## src/rtl/aes_input_loader_pkg.sv

```systemverilog
// Shared definitions for the AES input loader.
// Contents:
//   - command encodings carried on cmd;
//   - loader FSM state codes;
//   - word-counter width helper;
//   - parameter legality checks used at elaboration.
package aes_if_pkg;

   // Command encodings (qualified by cmd_valid)
   localparam logic [1:0] CMD_NOP      = 2'd0;
   localparam logic [1:0] CMD_LOAD_PT  = 2'd1;
   localparam logic [1:0] CMD_LOAD_KEY = 2'd2;
   localparam logic [1:0] CMD_START    = 2'd3;

   // Loader FSM states
   typedef logic [1:0] state_t;
   localparam state_t StIdle    = 2'd0;
   localparam state_t StLoadPt  = 2'd1;
   localparam state_t StLoadKey = 2'd2;
   localparam state_t StRun     = 2'd3;

   // Width of a counter that indexes `words` words; never narrower than one bit.
   function automatic int unsigned cnt_width(input int unsigned words);
      return (words > 1) ? $clog2(words) : 1;
   endfunction

   function automatic bit legal_din_w(input int unsigned din_w);
      return din_w inside {8, 16, 32, 64};
   endfunction

   function automatic bit legal_key_w(input int unsigned key_w, input int unsigned din_w);
      return (key_w inside {128, 192, 256}) && ((key_w % din_w) == 0);
   endfunction

endpackage

```

## src/rtl/aes_input_loader_if.sv

```systemverilog
// Bus between the host/engine side and the AES input loader.
// Signals:
//   cmd_valid/cmd          command strobe and code (host -> loader)
//   din_valid/din          data word strobe and word, MS word first (host -> loader)
//   engine_done            engine finished the current block (engine -> loader)
//   ready, err             accept indication and error pulse (loader -> host)
//   pt_valid, key_valid    complete plaintext / key held (loader -> host)
//   engine_start           one-cycle start pulse (loader -> engine)
//   plain_out, key_out     assembled plaintext and key (loader -> engine)
// Modports: master = host/engine side, slave = loader.
interface aes_input_loader_if #(
   parameter int unsigned DIN_W = 8,
   parameter int unsigned KEY_W = 128
);
   logic             cmd_valid;
   logic [1:0]       cmd;
   logic             din_valid;
   logic [DIN_W-1:0] din;
   logic             engine_done;
   logic             ready;
   logic             err;
   logic             pt_valid;
   logic             key_valid;
   logic             engine_start;
   logic [127:0]     plain_out;
   logic [KEY_W-1:0] key_out;

   modport master (
      output cmd_valid, cmd, din_valid, din, engine_done,
      input  ready, err, pt_valid, key_valid, engine_start, plain_out, key_out
   );

   modport slave (
      input  cmd_valid, cmd, din_valid, din, engine_done,
      output ready, err, pt_valid, key_valid, engine_start, plain_out, key_out
   );
endinterface

```

## src/rtl/aes_input_loader_shift.sv

```systemverilog
// word_shift_loader: W-bit register assembled from DIN_W-bit words, MS word first.
// Ports:
//   clk_i, rst_i   clock and synchronous active-high reset
//   clr_i          clear register and word counter (wins over shift_i)
//   shift_i        shift the register left by DIN_W and insert din_i at the LSBs
//   din_i          incoming word
//   data_o         current register contents
//   at_last_o      counter points at the final word; the next shift completes the register
module word_shift_loader
   import aes_if_pkg::*;
#(
   parameter int unsigned W     = 128,
   parameter int unsigned DIN_W = 8
) (
   input  logic             clk_i,
   input  logic             rst_i,
   input  logic             clr_i,
   input  logic             shift_i,
   input  logic [DIN_W-1:0] din_i,
   output logic [W-1:0]     data_o,
   output logic             at_last_o
);

   localparam int unsigned    Words   = W / DIN_W;
   localparam int unsigned    CntW    = cnt_width(Words);
   localparam logic [CntW-1:0] LastCnt = CntW'(Words - 1);

   logic [W-1:0]    data_q, data_d;
   logic [CntW-1:0] cnt_q, cnt_d;

   // Independent of shift_i so the caller can gate with it without a comb loop.
   assign at_last_o = (cnt_q == LastCnt);
   assign data_o    = data_q;

   always_comb begin
      data_d = data_q;
      cnt_d  = cnt_q;
      if (clr_i) begin
         data_d = '0;
         cnt_d  = '0;
      end else if (shift_i) begin
         data_d = {data_q[W-DIN_W-1:0], din_i};
         // Explicit wrap: Words need not be a power of two (e.g. 192/64).
         cnt_d  = at_last_o ? '0 : cnt_q + CntW'(1);
      end
   end

   always_ff @(posedge clk_i) begin
      if (rst_i) begin
         data_q <= '0;
         cnt_q  <= '0;
      end else begin
         data_q <= data_d;
         cnt_q  <= cnt_d;
      end
   end

endmodule

```

## src/rtl/aes_input_loader.sv

```systemverilog
// aes_input_loader: assembles a 128-bit plaintext and a KEY_W-bit key from a DIN_W-bit bus
// and hands them to the AES engine with a one-cycle start pulse. The key survives
// engine completion so successive blocks can reuse it.
// Ports:
//   clk    system clock, rising edge
//   rst_   synchronous reset, active-high
//   bus    loader side (slave modport) of aes_input_loader_if
module aes_input_loader
   import aes_if_pkg::*;
#(
   parameter int unsigned DIN_W   = 8,
   parameter int unsigned KEY_W   = 128,
   parameter int unsigned BLOCK_W = 128
) (
   input logic                clk,
   input logic                rst_,
   aes_input_loader_if.slave  bus
);

   if (!legal_din_w(DIN_W) || !legal_key_w(KEY_W, DIN_W) || (BLOCK_W != 128))
   begin : g_param_err
      $error("aes_input_loader: illegal DIN_W/KEY_W/BLOCK_W combination");
   end

   state_t state_q, state_d;
   logic   pt_valid_q, pt_valid_d;
   logic   key_valid_q, key_valid_d;
   logic   err_q, err_d;
   logic   start_q, start_d;

   logic               pt_clr, pt_shift, pt_at_last;
   logic               key_clr, key_shift, key_at_last;
   logic [BLOCK_W-1:0] pt_data;
   logic [KEY_W-1:0]   key_data;
   logic               cmd_act;

   // A non-NOP command outside RUN is acted on; inside a load it also aborts that load.
   assign cmd_act = bus.cmd_valid && (bus.cmd != CMD_NOP) && (state_q != StRun);

   word_shift_loader #(
      .W     (BLOCK_W),
      .DIN_W (DIN_W)
   ) u_pt_loader (
      .clk_i     (clk),
      .rst_i     (rst_),
      .clr_i     (pt_clr),
      .shift_i   (pt_shift),
      .din_i     (bus.din),
      .data_o    (pt_data),
      .at_last_o (pt_at_last)
   );

   word_shift_loader #(
      .W     (KEY_W),
      .DIN_W (DIN_W)
   ) u_key_loader (
      .clk_i     (clk),
      .rst_i     (rst_),
      .clr_i     (key_clr),
      .shift_i   (key_shift),
      .din_i     (bus.din),
      .data_o    (key_data),
      .at_last_o (key_at_last)
   );

   always_comb begin
      state_d     = state_q;
      pt_valid_d  = pt_valid_q;
      key_valid_d = key_valid_q;
      err_d       = 1'b0;
      start_d     = 1'b0;
      pt_clr      = 1'b0;
      pt_shift    = 1'b0;
      key_clr     = 1'b0;
      key_shift   = 1'b0;

      unique case (state_q)
         StLoadPt: begin
            if (cmd_act) begin
               // Abort: drop the partial plaintext; din this cycle is ignored.
               err_d  = 1'b1;
               pt_clr = 1'b1;
            end else if (bus.din_valid) begin
               pt_shift = 1'b1;
               if (pt_at_last) begin
                  pt_valid_d = 1'b1;
                  state_d    = StIdle;
               end
            end
         end
         StLoadKey: begin
            if (cmd_act) begin
               err_d   = 1'b1;
               key_clr = 1'b1;
            end else if (bus.din_valid) begin
               key_shift = 1'b1;
               if (key_at_last) begin
                  key_valid_d = 1'b1;
                  state_d     = StIdle;
               end
            end
         end
         StRun: begin
            if (bus.engine_done) begin
               pt_valid_d = 1'b0;
               state_d    = StIdle;
            end
         end
         default: ;
      endcase

      // Command dispatch, shared by IDLE and by an aborted load in the same cycle.
      if (cmd_act) begin
         state_d = StIdle;
         case (bus.cmd)
            CMD_LOAD_PT: begin
               pt_clr     = 1'b1;
               pt_valid_d = 1'b0;
               state_d    = StLoadPt;
            end
            CMD_LOAD_KEY: begin
               key_clr     = 1'b1;
               key_valid_d = 1'b0;
               state_d     = StLoadKey;
            end
            CMD_START: begin
               // An aborted load always has its own flag at 0, so START is refused there.
               if (pt_valid_q && key_valid_q && (state_q == StIdle)) begin
                  start_d = 1'b1;
                  state_d = StRun;
               end else begin
                  err_d = 1'b1;
               end
            end
            default: ;
         endcase
      end
   end

   always_ff @(posedge clk) begin
      if (rst_) begin
         state_q     <= StIdle;
         pt_valid_q  <= 1'b0;
         key_valid_q <= 1'b0;
         err_q       <= 1'b0;
         start_q     <= 1'b0;
      end else begin
         state_q     <= state_d;
         pt_valid_q  <= pt_valid_d;
         key_valid_q <= key_valid_d;
         err_q       <= err_d;
         start_q     <= start_d;
      end
   end

   assign bus.ready        = (state_q != StRun);
   assign bus.err          = err_q;
   assign bus.pt_valid     = pt_valid_q;
   assign bus.key_valid    = key_valid_q;
   assign bus.engine_start = start_q;
   assign bus.plain_out    = pt_data;
   assign bus.key_out      = key_data;

   // The start pulse is only ever raised together with entry into RUN.
   a_start_in_run: assert property (@(posedge clk) start_q |-> (state_q == StRun));
   a_start_no_err: assert property (@(posedge clk) start_q |-> !err_q);

endmodule

```

## src/flat_wrapper.sv

```systemverilog
// flat-port wrapper written by rule: the top's interface ports become plain ports
module aes_input_loader_flat import aes_if_pkg::*;
#(
   parameter int unsigned DIN_W   = 8,
   parameter int unsigned KEY_W   = 128,
   parameter int unsigned BLOCK_W = 128
)
  (clk, rst_, bus_cmd_valid, bus_cmd, bus_din_valid, bus_din, bus_engine_done, bus_ready, bus_err, bus_pt_valid, bus_key_valid, bus_engine_start, bus_plain_out, bus_key_out);
  aes_input_loader_if #(.DIN_W(DIN_W), .KEY_W(KEY_W)) bus_i ();
  input logic clk;
  input logic rst_;
  input wire logic [$bits(bus_i.cmd_valid)-1:0] bus_cmd_valid;
  input wire logic [$bits(bus_i.cmd)-1:0] bus_cmd;
  input wire logic [$bits(bus_i.din_valid)-1:0] bus_din_valid;
  input wire logic [$bits(bus_i.din)-1:0] bus_din;
  input wire logic [$bits(bus_i.engine_done)-1:0] bus_engine_done;
  output wire logic [$bits(bus_i.ready)-1:0] bus_ready;
  output wire logic [$bits(bus_i.err)-1:0] bus_err;
  output wire logic [$bits(bus_i.pt_valid)-1:0] bus_pt_valid;
  output wire logic [$bits(bus_i.key_valid)-1:0] bus_key_valid;
  output wire logic [$bits(bus_i.engine_start)-1:0] bus_engine_start;
  output wire logic [$bits(bus_i.plain_out)-1:0] bus_plain_out;
  output wire logic [$bits(bus_i.key_out)-1:0] bus_key_out;
  assign bus_i.cmd_valid = bus_cmd_valid;
  assign bus_i.cmd = bus_cmd;
  assign bus_i.din_valid = bus_din_valid;
  assign bus_i.din = bus_din;
  assign bus_i.engine_done = bus_engine_done;
  assign bus_ready = bus_i.ready;
  assign bus_err = bus_i.err;
  assign bus_pt_valid = bus_i.pt_valid;
  assign bus_key_valid = bus_i.key_valid;
  assign bus_engine_start = bus_i.engine_start;
  assign bus_plain_out = bus_i.plain_out;
  assign bus_key_out = bus_i.key_out;
  aes_input_loader #(.DIN_W(DIN_W), .KEY_W(KEY_W), .BLOCK_W(BLOCK_W)) u_core (.clk(clk), .rst_(rst_), .bus(bus_i));
endmodule
```

## config.mk

```make
export PLATFORM = asap7
export DESIGN_NAME = aes_input_loader_flat
export DESIGN_NICKNAME = d
export VERILOG_FILES = /design/src/rtl/aes_input_loader_pkg.sv /design/src/rtl/aes_input_loader_if.sv /design/src/rtl/aes_input_loader_shift.sv /design/src/rtl/aes_input_loader.sv /design/src/flat_wrapper.sv
export SDC_FILE = /design/constraint.sdc
export NUM_CORES = 1
export LEC_CHECK = 0
export ABC_AREA = 0
export BUFFER_PORTS_ARGS = -buffer_cell BUFx2_ASAP7_75t_R
export CORE_UTILIZATION = 55
export CORNER = TC
export CTS_CLUSTER_DIAMETER = 20
export DETAILED_ROUTE_END_ITERATION = 8
export PLACE_DENSITY = 0.8
export REMOVE_ABC_BUFFERS = 1
export SETUP_SLACK_MARGIN = 30.0
export SLEW_MARGIN = 25
export SYNTH_ARGS = -nofsm -noshare
export SYNTH_HDL_FRONTEND = slang
export SYNTH_HIERARCHICAL = 1
export SYNTH_MINIMUM_KEEP_SIZE = 0
export SYNTH_SLANG_ARGS = --single-unit
```

## constraint.sdc

```tcl
# times in ps, capacitances in fF
create_clock -name clk -period 440 [get_ports clk]
set_clock_uncertainty 10 [all_clocks]
set_input_delay 88 -clock clk [delete_from_list [all_inputs] [get_ports clk]]
set_output_delay 88 -clock clk [all_outputs]
set_load 10 [all_outputs]
```

# Yosys cells after proc, flatten, opt, wreduce, memory -nomap -nowiden
# Index checks and enable logic that the tools add are counted.
# W data, S select, Z words.
# classes
n_mux,40
add_sub_neg,2
n_reduce_logical,12
eq_ne,14
n_bitwise,2
# ops
operator,n
$mux W1,28
$ne A3 B2 Y1 const B,5
$mux W2,7
$pmux W2 S3,2
$add A4 B1 Y4 const B,2
$eq A2 B2 Y1 const B,4
$eq A4 B4 Y1 const B,2
$mux W4,2
$reduce_and A6 Y1,1
$reduce_or A2 Y1,3
$eq A2 B1 Y1 const B,2
$logic_and A1 B1 Y1,4
$reduce_bool A4 Y1,1
$reduce_or A3 Y1,1
$logic_not A2 Y1,1
$ne A2 B2 Y1 const B,1
$not A1 Y1,2
$pmux W1 S2,1
$reduce_bool A2 Y1,1
# totals
input_bits,15
reg_bits,270
elab_cells,79
output_inout_bits,261

# Longest topological paths before layout
# Gate-level depths: netlist of run 1.
# depth
depth_word,8
ltp_mapped,9

# Modules after synthesis
# Netlist of run 1, hierarchy kept.
# modules_own_cells
mod,cells_per_inst,instances,seq_area_each_um2,area_each_um2
word_shift_loader,574,2,38.491,76.472
aes_input_loader,58,1,1.750,6.955

# Least setup slack after synthesis of run 1
# Ideal clock, no wire load.
# synth_timing
path_kind,in2reg
start,input port bus_cmd[1]
end,register u_core.u_key_loader.data_q[100] (netlist: u_core/u_key_loader/data_o[100])
slack_ps,134.7
cell_stages,7
path_buffers,4
t_arrival_ps,274.8
required_ps,409.5
path_cell_list,BUFx3 OAI21x1 AND4x2 BUFx6f BUFx3 BUFx2 OA211x2
# synth_between
elab_cells_between_ends,11
classes_between,eq/ne (1); mux (6); reduce/logical (4)
# synth_lines
item,line_no,text
from (decl),flat_wrapper.sv:13,input wire logic [$bits(bus_i.cmd)-1:0] bus_cmd;
$reduce_bool A2 Y1,aes_input_loader.sv:38,assign cmd_act = bus.cmd_valid && (bus.cmd != CMD_NOP) && (state_q != StRun);
$logic_and A1 B1 Y1 (2 in a row),aes_input_loader.sv:38,
$mux W1,-,
$mux W1,aes_input_loader.sv:77,unique case (state_q)
net u_core.key_shift,aes_input_loader.sv:32,"logic key_clr, key_shift, key_at_last;"
to (signal assigned),aes_input_loader_shift.sv:53,data_q <= data_d;
to (decl),aes_input_loader_shift.sv:28,"logic [W-1:0] data_q, data_d;"
# The timed path passes the listed nets, and every way through them passes these cells.
# A chain may end at the register's enable or synchronous reset.

# Final worst setup path of run 1
# layout_timing
start,register u_core.state_q[1]
end,output port bus_ready
# layout_between
elab_chain_len,1
# layout_lines
item,line_no,text
from (decl),aes_input_loader.sv:25,"state_t state_q, state_d;"
from (signal assigned),aes_input_loader.sv:142,state_q <= StIdle;
from (signal assigned),aes_input_loader.sv:148,state_q <= state_d;
$ne A2 B2 Y1,aes_input_loader.sv:156,assign bus.ready = (state_q != StRun);
to (decl),flat_wrapper.sv:17,output wire logic [$bits(bus_i.ready)-1:0] bus_ready;
# Every way passes these cells.

==> results.yml, run 1 <==
synthesis:
  syn_avg_cell_area_um2: 0.1326
  synth_warnings: 35
  ys_types: 27
  mappedNetlistArea_um2: 159.9
  syn_inst: 1206
  synth_seq_cells: 270
  seq_area_frac_synth: 0.4924
pwr:
  peakVddDrop_v: 0.003458
  power_frac_seq: 0.513
  leakage_nw: 189.5
  p_int_mw: 1.122
  power.switching_uw: 403.3
  power_frac_comb: 0.132
  p_clk_frac: 0.355
  switching_share: 0.2644
  power_density_mw_per_mm2: 8336
setup_path:
  critPathCaptureType: "primary output"
  critPathRequiredTime_ps: 342
  crit_fanout: 9
  critPathLaunchType: "register"
  worst-setup-path-type: "register to primary output"
  crit_arrival_ps: 276
finish:
  utilization: 0.6426
  diodes: 0
  layout-drive-gt1-share: 0.4302
  fillCellCount: 1547
  ff_latch_area_um2: 78.73
  nets: 1457
  layout_commonest_cell: "BUFx2"
  fin_area_um2: 183.0
  areaGrowthSynthToFinish_pct: 14.43
  layout_common_cells: "BUFx2, DFFHQNx1, INVx1"
  multiInputGateArea_um2: 59.24
sta:
  fmax_ghz: 2.671
  slew_headroom: 0.4203
  hold_viol_final: 0
  period_share: 0.8508
  min_period_ps: 374.3
  max_slew.worst_pin.slew_ps: 185.5
  rsz0062_at_grt: "false"
  fin_setup_tns_ps: 0
  worst_slack_ps: 65.66
  setup_viol: 0
  maxSlewViolCount: 0
clock_network:
  clockBufferDepth: 3
  post-cts-setup-buffer-count: 0
  worstSkewPairLatency_ps: 101
  cts_tree: "done"
  htree_levels: 1
  cts-buffers-inserted: 31
  clkTransAtPathRegs_ps: 16
  clkSinkCount: 270
  root_buffer: "BUFx4"
place:
  gp_congestion: 0.5503
  place_area_um2: 175.6
  pre_cts_ws_ps: 77.39
  hpwl_um: 2112
  io_buffers: 275
route:
  ant_nets: 0
  vias: 10680
  drt-wirelength-per-cell_um: 1.844
  dr_wl_m4_um: 254
  drt_iter0_drc: 507
  drc: 0
  wl_m2_um: 1133
  vias_per_cell: 6.731
  routed_wl_um: 2924
  wl_m3_um: 1412
  dr.pass1.iters: 6
run_status:
  outcome: "complete, no violations"
hold_path:
  hp-class: "input port to register"
floorplan:
  num_rows: 62
  core_um2: 284.7
  ios: 276
  die_y_um: 19.05
  initial_core_util: 0.5615
  die_x_um: 19.05
  dieArea_um2: 362.9
global_routing:
  grt_pass1_wl_um: 4609
  grt_overflow: 0
  grtUsageTotal: 0.09338
  grt_pass1_vias: 9754
  grt_max_degree: 89
flow_run:
  maxCapViolations: 0
## cell families after synthesis
logic type             after synthesis  share of synthesized area
DFF                                270                     0.4924
and+or+nand+nor                    290                     0.1610
AOI/OAI and AO/OA                  286                     0.2094
buffers and inverters              360                     0.1371
## registers in the layout (all words and copies together) (netlist names)
signal                      count
u_core/u_key_loader/data_o    128
u_core/state_q                  2
u_core/bus.engine_start         1
u_core/u_pt_loader/cnt_q        4
u_core/bus.key_valid            1
u_core/u_pt_loader/data_o     128
u_core/u_key_loader/cnt_q       4
u_core/bus.pt_valid             1
u_core/bus.err                  1
## synthesized netlist by cell type (all sizes together)
cell type	count	area, µm²
DFFHQN	270	78.73
INV	270	11.87
OA211	262	30.56
NAND2	260	22.80
BUF	90	10.06
OAI21	7	0.8165
AND3	6	0.5249
AND4	6	0.6561
NOR2	6	0.6415
OA21	6	0.6124
OR3	6	0.5249
AO21	5	0.4374
OR2	3	0.2624
AND2	2	0.1750
AOI21	2	0.2333
AO31	1	0.2333
AOI211	1	0.1750
AOI221	1	0.2041
NOR3	1	0.1604
OA31	1	0.2187
## layout make-up
cell class,instances,share of cell area
multi-input combinational,576,0.3237
tap,124,0.01976
clock buffer,52,0.03944
inverter,270,0.06486
timing repair buffer,293,0.1213
sequential,270,0.4303
clock inverter,1,0.0006375
## power by group through the flow
| stage | clock (mW) | combinational [mW] | sequential (mW) |
|---|---|---|---|
| final | 0.542 | 0.202 | 0.782 |
| after global routing | 0.575 | 0.209 | 0.782 |
| after CTS | 0.550 | 0.202 | 0.782 |
| after detailed placement | 0 | 0.202 | 0.806 |
| after global placement | 0 | 0.201 | 0.805 |
| after floorplan | 0 | 0.185 | 0.804 |
## worst max-delay path, cell delays in order (launching register included)
cell	delay (ps)
DFFHQNx1	85
OR2x2	46
BUFx2	42
## routing by layer
metal  up-vias  part of all wire  track usage
M7           -                 0            0
M6           0                 0            0
M5           0             0.042      0.02244
M4         204             0.087      0.03333
M2        5565              0.39       0.2141
M1        4326                 -            -
M3         580              0.48       0.1864
## per-stage QoR
step | hold WS [ps] | cells | power (mW)
2_1_floorplan | 52.44 | 1116 | 0.9885
3_3_place_gp | 61.06 | 1532 | 1.006
3_5_place_dp | 61.19 | 1532 | 1.007
4_1_cts | 8.083 | 1586 | 1.534
5_1_grt | 3.808 | 1586 | 1.565
6_report | 10.85 | 1586 | 1.525
## final timing paths
check / from / endpoint / slack (ps) / cells after the start
worst min register to register: u_core/bus.key_valid / u_core/bus.key_valid / 62 / 1
worst max register to register: u_core/state_q[0] / u_core/u_pt_loader/data_o[121] / 80 / 5
worst min-delay path: bus_din[3] / u_core/u_pt_loader/data_o[3] / 11 / 2
worst max-delay path: u_core/state_q[1] / bus_ready / 66 / 2
## what timing repair did
item                                   in CTS  in global routing
hold buffers                                1                  0
resized for setup                           0                  0
endpoints found under the hold margin       1                  0
setup endpoints to repair                   0                  0
No activity file was read; power rests on OpenSTA's default activity.
==> run 2, diff against run 1 <==
--- a/config.mk
+++ b/config.mk
@@ -11,7 +11,7 @@
 export CORNER = TC
 export CTS_CLUSTER_DIAMETER = 20
 export DETAILED_ROUTE_END_ITERATION = 8
-export PLACE_DENSITY = 0.8
+export PLACE_DENSITY_LB_ADDON = 0.3
 export REMOVE_ABC_BUFFERS = 1
 export SETUP_SLACK_MARGIN = 30.0
 export SLEW_MARGIN = 25
==> run 2 against run 1 <==
Compared with the run above: clock power is 3.7% higher; register-to-register slack worse by 27 ps; first-iteration DRC count is 21% lower; global-route usage hardly changed; critical path type is now register to register; core utilization hardly changed; die area stayed put; wire length is 0.17% higher; worst setup slack worse by 12 ps; non-clock buffer count is 4 lower; sequential share of layout area hardly changed; largest cell class unchanged; combinational power hardly changed; sequential power hardly changed.
==> results.yml, run 2 (same netlist as run 1, synthesis figures left out) <==
place:
  placed_cells_incl_taps: 1528
  place_area_um2: 175.4
  io_buffers: 275
  hpwl_um: 2076
  pre_cts_ws_ps: 82.71
  gp_congestion: 0.5525
finish:
  nets: 1453
  final_cells: 1582
  layout_commonest_cell: "BUFx2"
  fin_area_um2: 183.1
  utilization: 0.6431
  layout_common_cells: "BUFx2, DFFHQNx1, INVx1"
  areaGrowthSynthToFinish_pct: 14.52
  diodes: 0
  layout-drive-gt1-share: 0.4287
  fillCellCount: 1520
clock_network:
  clkTransAtPathRegs_ps: 16
  worstSkewPairLatency_ps: 101
  clkSinkCount: 270
  cts-resized-gates: 0
  htree_levels: 1
  clockBufferDepth: 3
  cts_tree: "done"
  cts-buffers-inserted: 31
  root_buffer: "BUFx4"
sta:
  maxSlewViolCount: 0
  rsz0062_at_grt: "false"
  setup_viol: 0
  slew_headroom: 0.4343
  fin_setup_tns_ps: 0
  worst_slack_ps: 53.39
  fmax_ghz: 2.587
  period_share: 0.8787
  max_slew.worst_pin.slew_ps: 181.0
  hold_viol_final: 0
  fin_hold_ws_ps: 10.13
  min_period_ps: 386.6
floorplan:
  ios: 276
  die_x_um: 19.05
  core_um2: 284.7
  initial_core_util: 0.5615
  num_rows: 62
  dieArea_um2: 362.9
  die_y_um: 19.05
route:
  drc: 0
  ant_nets: 0
  drt_iter0_drc: 403
  vias_per_cell: 6.704
  dr.pass1.iters: 4
  drt-wirelength-per-cell_um: 1.851
  vias: 10610
  routed_wl_um: 2929
setup_path:
  cpLargestDelayFamily: "buffers and inverters"
  crit_slowest_cell: "DFFHQNx1"
  crit_path_cell_trace: "INVx1 > AND4x1 > BUFx6f > BUFx10 > OA211x2"
  critPathBufInv: 3
  slowest_delay_ps: 85
  critPathCaptureType: "register"
  critPathRequiredTime_ps: 513
  crit_fanout: 98
  critPathLaunchType: "register"
  worst-setup-path-type: "register to register"
  crit_arrival_ps: 459
global_routing:
  grt_overflow: 0
  grt_pass1_vias: 9607
  grt_max_degree: 99
  grt_pass1_wl_um: 4581
  grtUsageTotal: 0.09335
run_status:
  outcome: "complete, no violations"
pwr:
  power_frac_comb: 0.130
  power.switching_uw: 404.3
  peakVddDrop_v: 0.003579
  power_frac_seq: 0.506
  p_clk_frac: 0.364
  p_int_mw: 1.140
  total_power_mw: 1.545
  power_density_mw_per_mm2: 8437
  switching_share: 0.2617
  leakage_nw: 190.1
hold_path:
  hp-class: "input port to register"
flow_run:
  maxCapViolations: 0
[run 2: per-layer routing]
layer	track usage	vias to the layer above	wire, µm
M1	-	4318	-
M2	0.2118	5557	1122
M3	0.1854	534	1423
M4	0.03009	197	232
M5	0.02965	0	151
M6	0	0	0
M7	0	-	0
[run 2: worst paths after layout]
kind                                                        to  depth (start not counted)            startpoint  slack (ps)
worst max-delay path            u_core/u_pt_loader/data_o[113]                          5     u_core/state_q[0]          53
worst min register to register            u_core/bus.key_valid                          1  u_core/bus.key_valid          62
worst max register to register  u_core/u_pt_loader/data_o[113]                          5     u_core/state_q[0]          53
worst min-delay path              u_core/u_pt_loader/data_o[6]                          2            bus_din[6]          10
[run 2: cell type report]
class	count	area (µm²)	area share
sequential	270	78.73	0.4300
clock buffer	53	7.640	0.04172
inverter	270	11.87	0.06481
tap	124	3.616	0.01975
multi-input combinational	576	59.24	0.3235
timing repair buffer	289	22.02	0.1202
[run 2: repair_timing]
action	in CTS	in global routing
hold buffers	1	0
setup buffers	0	0
endpoints found under the hold margin	1	0
[run 2: worst reg2reg max path, stage delays in order (launching register included)]
cell and delay, ps:
DFFHQNx1 85, INVx1 45, AND4x1 44, BUFx6f 31, BUFx10 46, OA211x2 108
[run 2: power by group through the flow]
stage | clock, mW | combinational, mW | sequential [mW]
floorplan | 0 | 0.185 | 0.804
global route | 0.591 | 0.208 | 0.782
CTS | 0.569 | 0.202 | 0.782
detailed placement | 0 | 0.201 | 0.806
finish | 0.562 | 0.201 | 0.782
global placement | 0 | 0.200 | 0.806
==> run 3, diff against run 2 <==
--- a/config.mk
+++ b/config.mk
@@ -17,6 +17,4 @@
 export SLEW_MARGIN = 25
 export SYNTH_ARGS = -nofsm -noshare
 export SYNTH_HDL_FRONTEND = slang
-export SYNTH_HIERARCHICAL = 1
-export SYNTH_MINIMUM_KEEP_SIZE = 0
 export SYNTH_SLANG_ARGS = --single-unit
==> run 3 against run 2 <==
Compared with the run above: power shrank 2.2%; die area increased by 0.38%; hold slack better by 5.6 ps; cell count shrank 0.51%; first-iteration DRC count fell by 1.2%; register-to-register slack got worse by 40 ps; worst setup slack worse by 40 ps; non-clock buffer count stayed put; via count increased by 0.57%; synthesized area grew 0.42%; synthesized cell count is 0.41% lower; count of clock-buffer cells in the layout is 4 lower; largest power group unchanged; highest routed layer unchanged.
==> results.yml, run 3 <==
setup_path:
  critPathLaunchType: "register"
  crit_arrival_ps: 505
  crit_fanout: 132
  rrSetupSlack_ps: 14
  critPathRequiredTime_ps: 518
  reg2reg_depth: 5
  r2r_start: "u_core.state_q[1]"
  critPathCaptureType: "register"
  worst-setup-path-type: "register to register"
  r2r_end: "u_core.u_pt_loader.data_o[26]"
finish:
  fillCellCount: 1504
  layout_common_cells: "BUFx2, DFFHQNx1, INVx1"
  nets: 1447
  layout_commonest_cell: "BUFx2"
  layout-drive-gt1-share: 0.4352
  fin_area_um2: 181.8
  diodes: 0
  areaGrowthSynthToFinish_pct: 13.25
global_routing:
  grt_max_degree: 166
  grt_overflow: 0
  grt_pass1_vias: 9738
  grt_pass1_wl_um: 4553
  grtUsageTotal: 0.09145
route:
  drt_iter0_drc: 398
  ant_nets: 0
  dr.pass1.iters: 4
  drc: 0
  drt-wirelength-per-cell_um: 1.818
  routed_wl_um: 2861
  vias: 10670
  vias_per_cell: 6.776
synthesis:
  yosysTopAreaCellShare: 0.4903
  synth_most_common_cell: "DFFHQNx1"
  synth_ff_type: "DFFHQNx1"
  ys_top_cells_by_count: "DFFHQNx1, INVx1, OA211x2"
  ys_top_cells_by_area: "DFFHQNx1, OA211x2, NAND2x1"
  synth_warnings: 1
  mappedNetlistArea_um2: 160.6
  syn_avg_cell_area_um2: 0.1337
  syn_inst: 1201
  post-synth-top-area-cell: "DFFHQNx1"
  seq_area_frac_synth: 0.4903
  async_flop_share: 0
  synth_seq_cells: 270
  ys_types: 29
hold_path:
  min_from: "rst_"
  hold_depth: 3
  hp-class: "input port to register"
  holdPathEnd: "u_core.bus.key_valid"
run_status:
  outcome: "complete, no violations"
flow_run:
  maxCapViolations: 0
clock_network:
  htree_levels: 1
  clockBufferDepth: 3
  worstSkewPairLatency_ps: 100
  cts-buffers-inserted: 31
  clkSinkCount: 270
  post-cts-setup-buffer-count: 0
  clkTransAtPathRegs_ps: 16
  cts_tree: "done"
  root_buffer: "BUFx4"
floorplan:
  num_rows: 62
  core_um2: 284.7
  die_x_um: 19.09
  dieArea_um2: 364.3
  initial_core_util: 0.5639
  ios: 276
  die_y_um: 19.09
sta:
  fmax_ghz: 2.346
  maxSlewViolCount: 0
  hold_viol_final: 0
  max_slew.worst_pin.slew_ps: 305.4
  min_period_ps: 426.3
  slew_headroom: 0.04577
  worst_slack_ps: 13.66
  period_share: 0.9690
  setup_viol: 0
  rsz0062_at_grt: "false"
place:
  gp_congestion: 0.5778
  hpwl_um: 1975
  io_buffers: 275
  place_area_um2: 174.9
  pre_cts_ws_ps: 76.19
pwr:
  peakVddDrop_v: 0.003240
  leakage_nw: 189.8
  total_power_mw: 1.511
  power_density_mw_per_mm2: 8312
## run 3: changes by cell type in the layout (fill, tap and decap cells not counted), moves of 3 or more
cell     delta
NAND2x1    -15
OR2x2      +15
BUFx4f      -9
BUFx2       +8
BUFx10      -4
OA21x2      -4
AO21x1      -3
BUFx3       +3
BUFx6f      -3
OR4x1       +3
## run 3: worst max-delay path, cell delays in order, from the launching register on
cell      delay [ps]
DFFHQNx1          89
OR2x2             45
AND2x4            25
AOI21x1           13
BUFx6f            30
OA211x2          109
## run 3: power breakdown
group | leakage, nW | switching, mW | internal (mW)
clock | 8.73 | 0.241 | 0.277
combinational | 122 | 0.150 | 0.0607
sequential | 59.4 | 0.0166 | 0.767
total | 190 | 0.407 | 1.10
## run 3: cell families after synthesis
kind of cell / synth area share
and+or+nand+nor: 0.1614
buffers and inverters: 0.1423
DFF: 0.4903
AOI/OAI and AO/OA: 0.2039
xor gates and xnor gates: 0.001998
## run 3: metrics by stage
step / instances / hold slack (ps) / util / TNS [ps]
detailed placement: 1521 / 57.68 / 0.6141 / 0
global route: 1574 / 10.81 / 0.6386 / 0
floorplan: 1110 / 53.73 / - / -96740
global placement: 1521 / 56.60 / 0.6141 / 0
finish: 1574 / 15.70 / 0.6386 / 0
CTS: 1573 / 2.114 / 0.6384 / 0
## run 3: layout make-up
| cell class | instances | area [µm²] | area share |
|---|---|---|---|
| sequential | 270 | 78.73 | 0.4330 |
| timing repair buffer | 289 | 21.94 | 0.1207 |
| clock buffer | 49 | 6.692 | 0.03680 |
| multi-input combinational | 572 | 58.99 | 0.3244 |
| tap | 124 | 3.616 | 0.01988 |
| clock inverter | 2 | 0.1458 | 0.0008018 |
| inverter | 268 | 11.72 | 0.06446 |
## run 3: layer usage
layer  wire length (µm)  share of wire  track usage
M6                    0              0            0
M2                 1177           0.41       0.2212
M4                  305           0.11      0.03310
M7                    0              0            0
M5                  112          0.039      0.02213
M3                 1266           0.44       0.1723
## run 3: timing repair
item / CTS / global route
endpoints found under the hold margin: 2 / 1
hold buffers: 1 / 1
gates resized for setup: 0 / 0
## run 3: worst max-delay path by stage
stage / start / slack, ps / end
finish: u_core.state_q[1] / 14 / u_core.u_pt_loader.data_o[26]
global route: u_core.state_q[1] / 44 / u_core.u_pt_loader.data_o[34]
CTS: u_core.state_q[1] / 63 / bus_ready
detailed placement: bus_cmd[0] / 76 / u_core.u_key_loader.data_o[118]
global placement: bus_cmd[1] / 80 / u_core.u_key_loader.data_o[113]
floorplan: u_core.state_q[1] / -611 / u_core.u_key_loader.cnt_q[0]
